==> config.mk <==
export PLATFORM = asap7
export DESIGN_NAME = rr_lock_arbiter
export DESIGN_NICKNAME = d
export VERILOG_FILES = /design/src/rtl/rr_lock_arbiter_pkg.sv /design/src/rtl/rr_lock_arbiter_pick.sv /design/src/rtl/rr_lock_arbiter.sv
export SDC_FILE = /design/constraint.sdc
export NUM_CORES = 1
export LEC_CHECK = 0
export BUFFER_PORTS_ARGS = -buffer_cell BUFx3_ASAP7_75t_R
export CAP_MARGIN = 10
export CORE_ASPECT_RATIO = 1.25
export CORE_MARGIN = 2.5
export CORE_UTILIZATION = 50
export CORNER = BC
export CTS_CLUSTER_DIAMETER = 15
export DETAILED_ROUTE_END_ITERATION = 16
export GPL_TIMING_DRIVEN = 0
export PLACE_DENSITY = 0.83
export SETUP_SLACK_MARGIN = 5.0
export SYNTH_ARGS = -nofsm -noshare
export SYNTH_HDL_FRONTEND = slang
export SYNTH_SLANG_ARGS = --single-unit
==> constraint.sdc <==
# times in ps, capacitances in fF
create_clock -name clk -period 220 [get_ports clk]
set_input_delay 0 -clock clk [delete_from_list [all_inputs] [get_ports clk]]
set_output_delay 0 -clock clk [all_outputs]
set_load 0.5 [all_outputs]
==> src/rtl/rr_lock_arbiter_pkg.sv <==
// Shared types and helpers for the round-robin lock arbiter.
package arb_pkg;

  localparam int ARB_N_DEF        = 4;
  localparam int ARB_MAX_HOLD_DEF = 8;

  // IDLE : no grant outstanding, next request wins on the following edge
  // OWN  : one requester holds the resource, hold counter running
  typedef enum logic [0:0] {
    IDLE = 1'b0,
    OWN  = 1'b1
  } arb_state_e;

  // Index of the set bit in a one-hot vector (up to 16 requesters); 0 for all-zero.
  function automatic int onehot2idx(input logic [15:0] oh);
    int idx;
    idx = 0;
    for (int i = 0; i < 16; i++) begin
      if (oh[i]) idx = idx | i;
    end
    return idx;
  endfunction

endpackage

==> src/rtl/rr_lock_arbiter_pick.sv <==
// Round-robin winner select: lowest set bit at or after (ptr+1) mod N, wrapping.
module rr_pick #(
  parameter int N = 4
) (
  input  logic [N-1:0]         req_masked,
  input  logic [$clog2(N)-1:0] ptr,
  output logic [N-1:0]         winner,
  output logic                 any
);

  localparam int IDW = $clog2(N);

  logic [IDW:0] sh;
  logic [N-1:0] rot;
  logic [N-1:0] sel;

  // Rotate so (ptr+1) sits at bit 0, isolate the lowest set bit, rotate back.
  always_comb begin
    sh     = {1'b0, ptr} + (IDW+1)'(1);
    rot    = N'({req_masked, req_masked} >> sh);
    sel    = rot & (~rot + N'(1));
    winner = N'(({sel, sel} << sh) >> N);
    any    = |req_masked;
  end

endmodule

==> src/rtl/rr_lock_arbiter.sv <==
// Round-robin arbiter with grant lock and bounded hold for one shared resource.
module rr_lock_arbiter
  import arb_pkg::*;
#(
  parameter int N        = ARB_N_DEF,
  parameter int MAX_HOLD = ARB_MAX_HOLD_DEF
) (
  input  logic                 clk,
  input  logic                 rst,
  input  logic [N-1:0]         req,
  output logic [N-1:0]         grant,
  output logic                 grant_vld,
  output logic [$clog2(N)-1:0] grant_id,
  output logic                 preempt
);

  localparam int IDW    = $clog2(N);
  localparam int HOLD_W = $clog2(MAX_HOLD + 1);
  localparam logic [HOLD_W-1:0] HOLD_MAX = HOLD_W'(MAX_HOLD);

  arb_state_e        state_q, state_d;
  logic [IDW-1:0]    ptr_q, ptr_d;
  logic [HOLD_W-1:0] hold_q, hold_d;
  logic [N-1:0]      grant_q, grant_d;
  logic              grant_vld_q, grant_vld_d;
  logic [IDW-1:0]    grant_id_q, grant_id_d;
  logic              preempt_q, preempt_d;

  logic [N-1:0] others;
  logic         owner_req;
  logic [N-1:0] pick_req;
  logic [N-1:0] pick_win;
  logic         pick_any;

  // While owning, the current owner is excluded so it cannot win its own release/preempt.
  assign others    = req & ~grant_q;
  assign owner_req = |(req & grant_q);
  assign pick_req  = (state_q == OWN) ? others : req;

  rr_pick #(.N(N)) u_pick (
    .req_masked (pick_req),
    .ptr        (ptr_q),
    .winner     (pick_win),
    .any        (pick_any)
  );

  // Next-state, grant and hold-counter decision.
  always_comb begin
    state_d   = state_q;
    ptr_d     = ptr_q;
    hold_d    = hold_q;
    grant_d   = grant_q;
    preempt_d = 1'b0;
    case (state_q)
      IDLE: begin
        if (pick_any) begin
          grant_d = pick_win;
          ptr_d   = IDW'(onehot2idx(16'(pick_win)));
          hold_d  = HOLD_W'(1);
          state_d = OWN;
        end
      end
      OWN: begin
        if (owner_req) begin
          if (!(|others) || (hold_q != HOLD_MAX)) begin
            // Hold counter saturates; it only matters once someone else waits.
            if (hold_q != HOLD_MAX) hold_d = hold_q + HOLD_W'(1);
          end else begin
            grant_d   = pick_win;
            ptr_d     = IDW'(onehot2idx(16'(pick_win)));
            hold_d    = HOLD_W'(1);
            preempt_d = 1'b1;
          end
        end else if (pick_any) begin
          grant_d = pick_win;
          ptr_d   = IDW'(onehot2idx(16'(pick_win)));
          hold_d  = HOLD_W'(1);
        end else begin
          grant_d = '0;
          hold_d  = '0;
          state_d = IDLE;
        end
      end
      default: begin
        grant_d = '0;
        hold_d  = '0;
        state_d = IDLE;
      end
    endcase
    grant_vld_d = |grant_d;
    grant_id_d  = IDW'(onehot2idx(16'(grant_d)));
  end

  // State and registered outputs; pointer starts at N-1 so requester 0 wins first.
  always_ff @(posedge clk or posedge rst) begin
    if (rst) begin
      state_q     <= IDLE;
      ptr_q       <= IDW'(N - 1);
      hold_q      <= '0;
      grant_q     <= '0;
      grant_vld_q <= 1'b0;
      grant_id_q  <= '0;
      preempt_q   <= 1'b0;
    end else begin
      state_q     <= state_d;
      ptr_q       <= ptr_d;
      hold_q      <= hold_d;
      grant_q     <= grant_d;
      grant_vld_q <= grant_vld_d;
      grant_id_q  <= grant_id_d;
      preempt_q   <= preempt_d;
    end
  end

  assign grant     = grant_q;
  assign grant_vld = grant_vld_q;
  assign grant_id  = grant_id_q;
  assign preempt   = preempt_q;

endmodule

==> results.json, run 1 <==
{
  "synth_cell_type_count": 33,
  "cp.required_ps": 239,
  "htree_levels": 1,
  "p_int_mw": 0.5789,
  "clock-sinks": 15,
  "clock_path_buffers": 2,
  "portBuffers": 13,
  "hp-class": "input pin to flip-flop",
  "slew_headroom_pct": 71.04,
  "p_per_area_nw_per_um2": 44000,
  "dr_wl_m4_um": 39,
  "grt_pass1_vias": 1212,
  "drive_gt1_share_pct": 44.12,
  "drtIter0Drc": 26,
  "first_pass_iters": 2,
  "cpMaxStageDelayCell": "DFFASRHQNx1",
  "reg2reg_depth": 9,
  "syn_area_per_cell_um2": 0.1324,
  "nFillCells": 160,
  "yosysTopAreaCell": "DFFASRHQNx1",
  "synth.top_cells.by_area": "DFFASRHQNx1 (35%), AO21x1 (5.9%), NAND2x1 (5.4%), AND2x2 (3.8%), INVx1 (3.8%)",
  "routed-wl-m3_um": 184,
  "final_hold_viol_count": 0,
  "place.detailed.hpwl_um": 260.8,
  "worstPathCellList": "BUFx6f -> BUFx12f -> AND2x4 -> AO211x2 -> NAND2x1 -> AND5x1 -> OR3x1 -> AO32x1 -> OR2x2",
  "p_sw_share_pct": 38.91,
  "violations": "setup timing",
  "crit_family": "simple AND/OR/NAND/NOR gates",
  "cp_max_fo": 5,
  "ys_top_cells_by_count": "DFFASRHQNx1 (15), INVx1 (14), AO21x1 (11)",
  "crit_path_end": "grant_id[0]",
  "r2r_slack_ps": -6,
  "grt_pass1_wl_um": 547,
  "r2r_start": "ptr_q[0]",
  "critical_path_buf_inv_count": 2,
  "synth_cells": 123,
  "period_minus_slack_ps": 225.6,
  "cts_tree": "done",
  "synthArstFlopShare_pct": 100.0,
  "ir_drop_mv": 23.49,
  "num_io_pins": 14,
  "critical_path_class": "flip-flop to flip-flop",
  "yosysTopAreaCellShare_pct": 34.91,
  "timing.rr.end": "grant_id[0]",
  "power_leakage_nw": 12.08,
  "initial_utilization_pct": 54.59,
  "grtUsageTotal_pct": 3.612,
  "total_switching_power_mw": 0.3688,
  "root_buffer": "BUFx2",
  "num_vias": 1346,
  "clkLatencyLatePin_ps": 32,
  "die_w_um": 10.10,
  "crit_path_max_incr_delay_ps": 50,
  "setup_ws_ps": -5.586,
  "status": "finished, violations left",
  "grt_max_degree": 16,
  "drc": 0,
  "path_depth": 9,
  "timing.fmax_mhz": 4433,
  "via_per_inst": 6.290,
  "tightest_slew_ps": 92.68,
  "yosysMostFrequentCell": "DFFASRHQNx1",
  "gp_congestion": 0.5205,
  "yosysWarnings": 1,
  "final_util_pct": 72.19,
  "routedWlPerCell_um": 1.626,
  "fin_nets": 177,
  "overflow": 0,
  "ys_seq_area_share_pct": 34.91,
  "max-cap-violations": 0,
  "fin_crit_sh_pct": 102.5,
  "die-area_um2": 115.0,
  "m2_length_um": 103,
  "fp.dieH_um": 11.38,
  "power_frac_comb_pct": 70.6,
  "crit_path_end_kind": "flip-flop",
  "wirelength_um": 348,
  "rsz0062_at_grt": "yes",
  "whs_ps": 3.778,
  "syn-cell-area_um2": 16.29,
  "slew_violations": 0,
  "setup_viol": 2,
  "ys_ff_latch": 15,
  "finalClockSkew_ps": 1.979,
  "diodes": 0,
  "crit_arrival_ps": 245,
  "power.share.clock_pct": 8.6,
  "startpoint_type": "flip-flop",
  "coreArea_um2": 29.83,
  "startpoint": "ptr_q[0]",
  "fp-row-count": 22,
  "antenna_left": 0,
  "syn_to_final_growth_pct": 32.23,
  "synth-main-ff-cell": "DFFASRHQNx1",
  "path_clk_slew_ps": 19,
  "cts_buffers": 3,
  "seq_power_share_pct": 20.9
}
==> state kept, by name, summed over array words and instances (netlist names) <==
register and cells:
grant_id 2, preempt 1, ptr_q 2, grant_vld 1, state_q 1, hold_q 4, grant 4
==> layout by cell type, fill, tap and decap left out, types with 4 or more instances in the layout <==
master	n
AND2x4	4
BUFx3	26
AO32x1	5
OA21x2	5
NAND2x1	9
OR3x1	4
OA211x2	5
DFFASRHQNx1	15
AO21x1	10
NOR2x1	4
TIEHIx1	15
AOI21x1	4
INVx1	14
BUFx2	10
AND3x1	4
AND2x2	5
==> through the flow <==
step / power (mW) / setup WS (ps) / area (um^2) / instances / TNS, ps
3_5_place_dp: 0.7998 / -13.14 / 19.67 / 194 / -23.00
2_1_floorplan: 0.7198 / 0.3004 / 17.25 / 137 / 0
4_1_cts: 0.9150 / -4.637 / 21.17 / 211 / -8.458
6_report: 0.9476 / -5.586 / 21.53 / 214 / -10.47
5_1_grt: 0.9772 / -11.96 / 21.53 / 214 / -24.44
3_3_place_gp: 0.7927 / -10.54 / 19.67 / 194 / -15.94
==> per-layer routing <==
metal	up-vias	share of wire, %	track usage (%)
M6	0	0	0
M2	717	30	6.772
M5	0	6.0	1.516
M4	12	11	1.637
M1	509	-	-
M3	108	53	7.573
M7	-	0	0
==> power by group through the flow <==
stage	logic, mW	registers, mW	clock network [mW]
2_1_floorplan	0.523	0.197	0
3_3_place_gp	0.593	0.200	0
3_5_place_dp	0.598	0.201	0
4_1_cts	0.636	0.197	0.0817
5_1_grt	0.692	0.200	0.0858
6_report	0.669	0.198	0.0813
==> what timing repair did <==
item,in CTS,in global routing
hold buffers,5,0
cloned,1,0
endpoints found under the hold margin,16,0
resized for setup,3,3
setup buffers,10,3
pin swaps,12,10
setup endpoints to repair,6,6
==> cell families (layout without fill, tap and decap cells) <==
logic type	count (synthesis)	count (layout)	share of synthesized area, %
AO/OA/AOI/OAI	42	42	30.17
AND/OR/NAND/NOR	40	40	23.37
buffers and inverters	25	58	11.28
flip-flops	15	15	34.91
other	1	15	0.2686
==> area by class of cell <==
cell class                 count  area, um^2  share of cell area, %
sequential                    15       5.686                  26.40
inverter                      16      0.7582                  3.521
clock buffer                   4      0.4520                  2.099
buffer                         6      0.8165                  3.791
tap                           44       1.283                  5.958
tie                           15      0.6561                  3.047
multi-input combinational     82       9.098                  42.25
timing repair buffer          32       2.785                  12.93
==> worst min path at each step <==
| stage | from | endpoint | slack (ps) | depth (start not counted) |
|---|---|---|---|---|
| global placement | rst | grant_id[1] | 21 | 2 |
| finish | req[1] | preempt | 4 | 3 |
| CTS | req[1] | preempt | 3 | 3 |
| detailed placement | rst | grant_id[1] | 21 | 2 |
| floorplan | rst | grant[0] | 6 | 1 |
| global route | req[1] | preempt | 2 | 3 |
==> worst reg2reg max path, stage delays in order, from the launching register on <==
cell         delay (ps)
DFFASRHQNx1          50
BUFx6f               20
BUFx12f              15
AND2x4               13
AO211x2              19
NAND2x1              12
AND5x1               31
OR3x1                14
AO32x1               23
OR2x2                17
Power figures use the tool's default switching activity.
==> run 2: changes to the inputs <==
- CAP_MARGIN: 10 -> 40
- CTS_BUF_LIST: not set -> BUFx16f_ASAP7_75t_R
- HOLD_SLACK_MARGIN: not set -> 2.0
==> results.json, run 2 (synthesis results as in run 1) <==
{
  "status": "finished, violations left",
  "violations": "setup timing",
  "fp.dieH_um": 11.38,
  "antenna_left": 0,
  "max-cap-violations": 0,
  "cp.required_ps": 234,
  "drive_gt1_share_pct": 42.07,
  "setup_ws_ps": -2.092,
  "critical_path_class": "flip-flop to flip-flop",
  "crit_arrival_ps": 236,
  "via_per_inst": 6.322,
  "overflow": 0,
  "die_w_um": 10.10,
  "wirelength_um": 348,
  "gp_congestion": 0.5205,
  "dp_cells": 194,
  "clkLatencyLatePin_ps": 28,
  "crit_path_end_kind": "flip-flop",
  "fin_crit_sh_pct": 101.0,
  "fin_cells": 208,
  "nFillCells": 160,
  "htree_levels": 1,
  "grt_pass1_wl_um": 557,
  "slew_violations": 0,
  "grt_max_degree": 16,
  "layout_commonest_cell": "BUFx3",
  "portBuffers": 13,
  "whs_ps": 2.276,
  "first_pass_iters": 3,
  "reg2reg_depth": 9,
  "initial_utilization_pct": 54.59,
  "p_per_area_nw_per_um2": 47030,
  "power_leakage_nw": 12.28,
  "die-area_um2": 115.0,
  "fp-row-count": 22,
  "path_clk_slew_ps": 7,
  "pre_cts_ws_ps": -13.14,
  "ir_drop_mv": 23.38,
  "setup_viol": 2,
  "root_buffer": "BUFx16f",
  "clock_path_buffers": 2,
  "drtIter0Drc": 38,
  "num_vias": 1315,
  "finalClockSkew_ps": 1.141,
  "fin_nets": 171,
  "grtUsageTotal_pct": 3.729,
  "place.detailed.hpwl_um": 260.8,
  "final_cell_mix": "BUFx3 (25), DFFASRHQNx1 (15), TIEHIx1 (15)",
  "routedWlPerCell_um": 1.673,
  "period_minus_slack_ps": 222.1,
  "grt_pass1_vias": 1224,
  "syn_to_final_growth_pct": 32.50,
  "tightest_slew_ps": 91.90,
  "drc": 0,
  "rsz0062_at_grt": "yes",
  "timing.fmax_mhz": 4503,
  "cp_max_fo": 5,
  "num_io_pins": 14,
  "final_hold_viol_count": 0,
  "power_mw": 1.015,
  "diodes": 0,
  "hp-class": "input pin to asynchronous set/reset pin",
  "clock-sinks": 15,
  "cts_buffers": 3,
  "final_util_pct": 72.34,
  "startpoint_type": "flip-flop",
  "coreArea_um2": 29.83,
  "slew_headroom_pct": 71.28,
  "cts_tree": "done"
}
==> run 2: changes by cell type in the layout (fill, tap and decap cells not counted), sizes merged <==
cell,before,now
BUF,42,35
INV,16,17
==> run 2: metal layers <==
metal	part of all wire (%)	vias to the layer above	track usage [%]	wire [um]
M5	6.3	0	1.588	22
M6	0	0	0	0
M2	30	710	6.712	103
M4	10	16	1.530	35
M1	-	497	-	-
M7	0	-	0	0
M3	54	92	8.163	187
==> run 2: final timing paths <==
path	from	end	slack [ps]
setup / recovery	ptr_q[0]	grant_id[0]	-2
hold / removal	rst	grant_id[1]	2
setup reg to reg	ptr_q[0]	grant_id[0]	-2
hold reg to reg	hold_q[2]	hold_q[2]	46
max in group asynchronous	rst	ptr_q[0]	175
min in group clk	req[0]	preempt	7
==> run 2: worst max-delay path: stages, from the launching register on <==
cell	delay (ps)
DFFASRHQNx1	46
BUFx6f	20
BUFx12f	14
AND2x4	12
AO211x2	19
NAND2x1	12
AND5x1	31
OR3x1	14
AO32x1	23
OR2x2	16
==> run 2: timing repair <==
action                                  4_1_cts  5_1_grt
endpoints found under the setup margin        5        5
setup buffers                                 9        2
pin swaps                                    10        5
hold buffers                                  1        0
hold endpoints to repair                     13        0
gates cloned                                  1        0
resized for setup                             4        1
==> run 2: layout make-up <==
class / count / area (um^2) / share of cell area [%]
plain buffers: 6 / 0.8165 / 3.784
clock buffers: 3 / 0.9623 / 4.459
clock inverters: 1 / 0.05832 / 0.2703
inverters: 16 / 0.7582 / 3.514
multi-input cells: 82 / 9.098 / 42.16
flip-flops and latches: 15 / 5.686 / 26.35
well taps: 44 / 1.283 / 5.946
tie cells: 15 / 0.6561 / 3.041
repair buffers: 26 / 2.260 / 10.47
==> run 2: through the flow <==
step / TNS, ps / cell area (um^2)
after global routing: -16.74 / 21.58
after detailed placement: -23.00 / 19.67
final: -3.850 / 21.58
after CTS: -3.084 / 21.37
after floorplan: 0 / 17.25
after global placement: -15.94 / 19.67
==> run 2: report_power, final <==
part | internal (mW) | leakage (nW) | switching (mW)
logic | 0.356 | 9.57 | 0.290
clock network | 0.126 | 1.01 | 0.0437
registers | 0.159 | 1.70 | 0.0405
total | 0.641 | 12.3 | 0.374
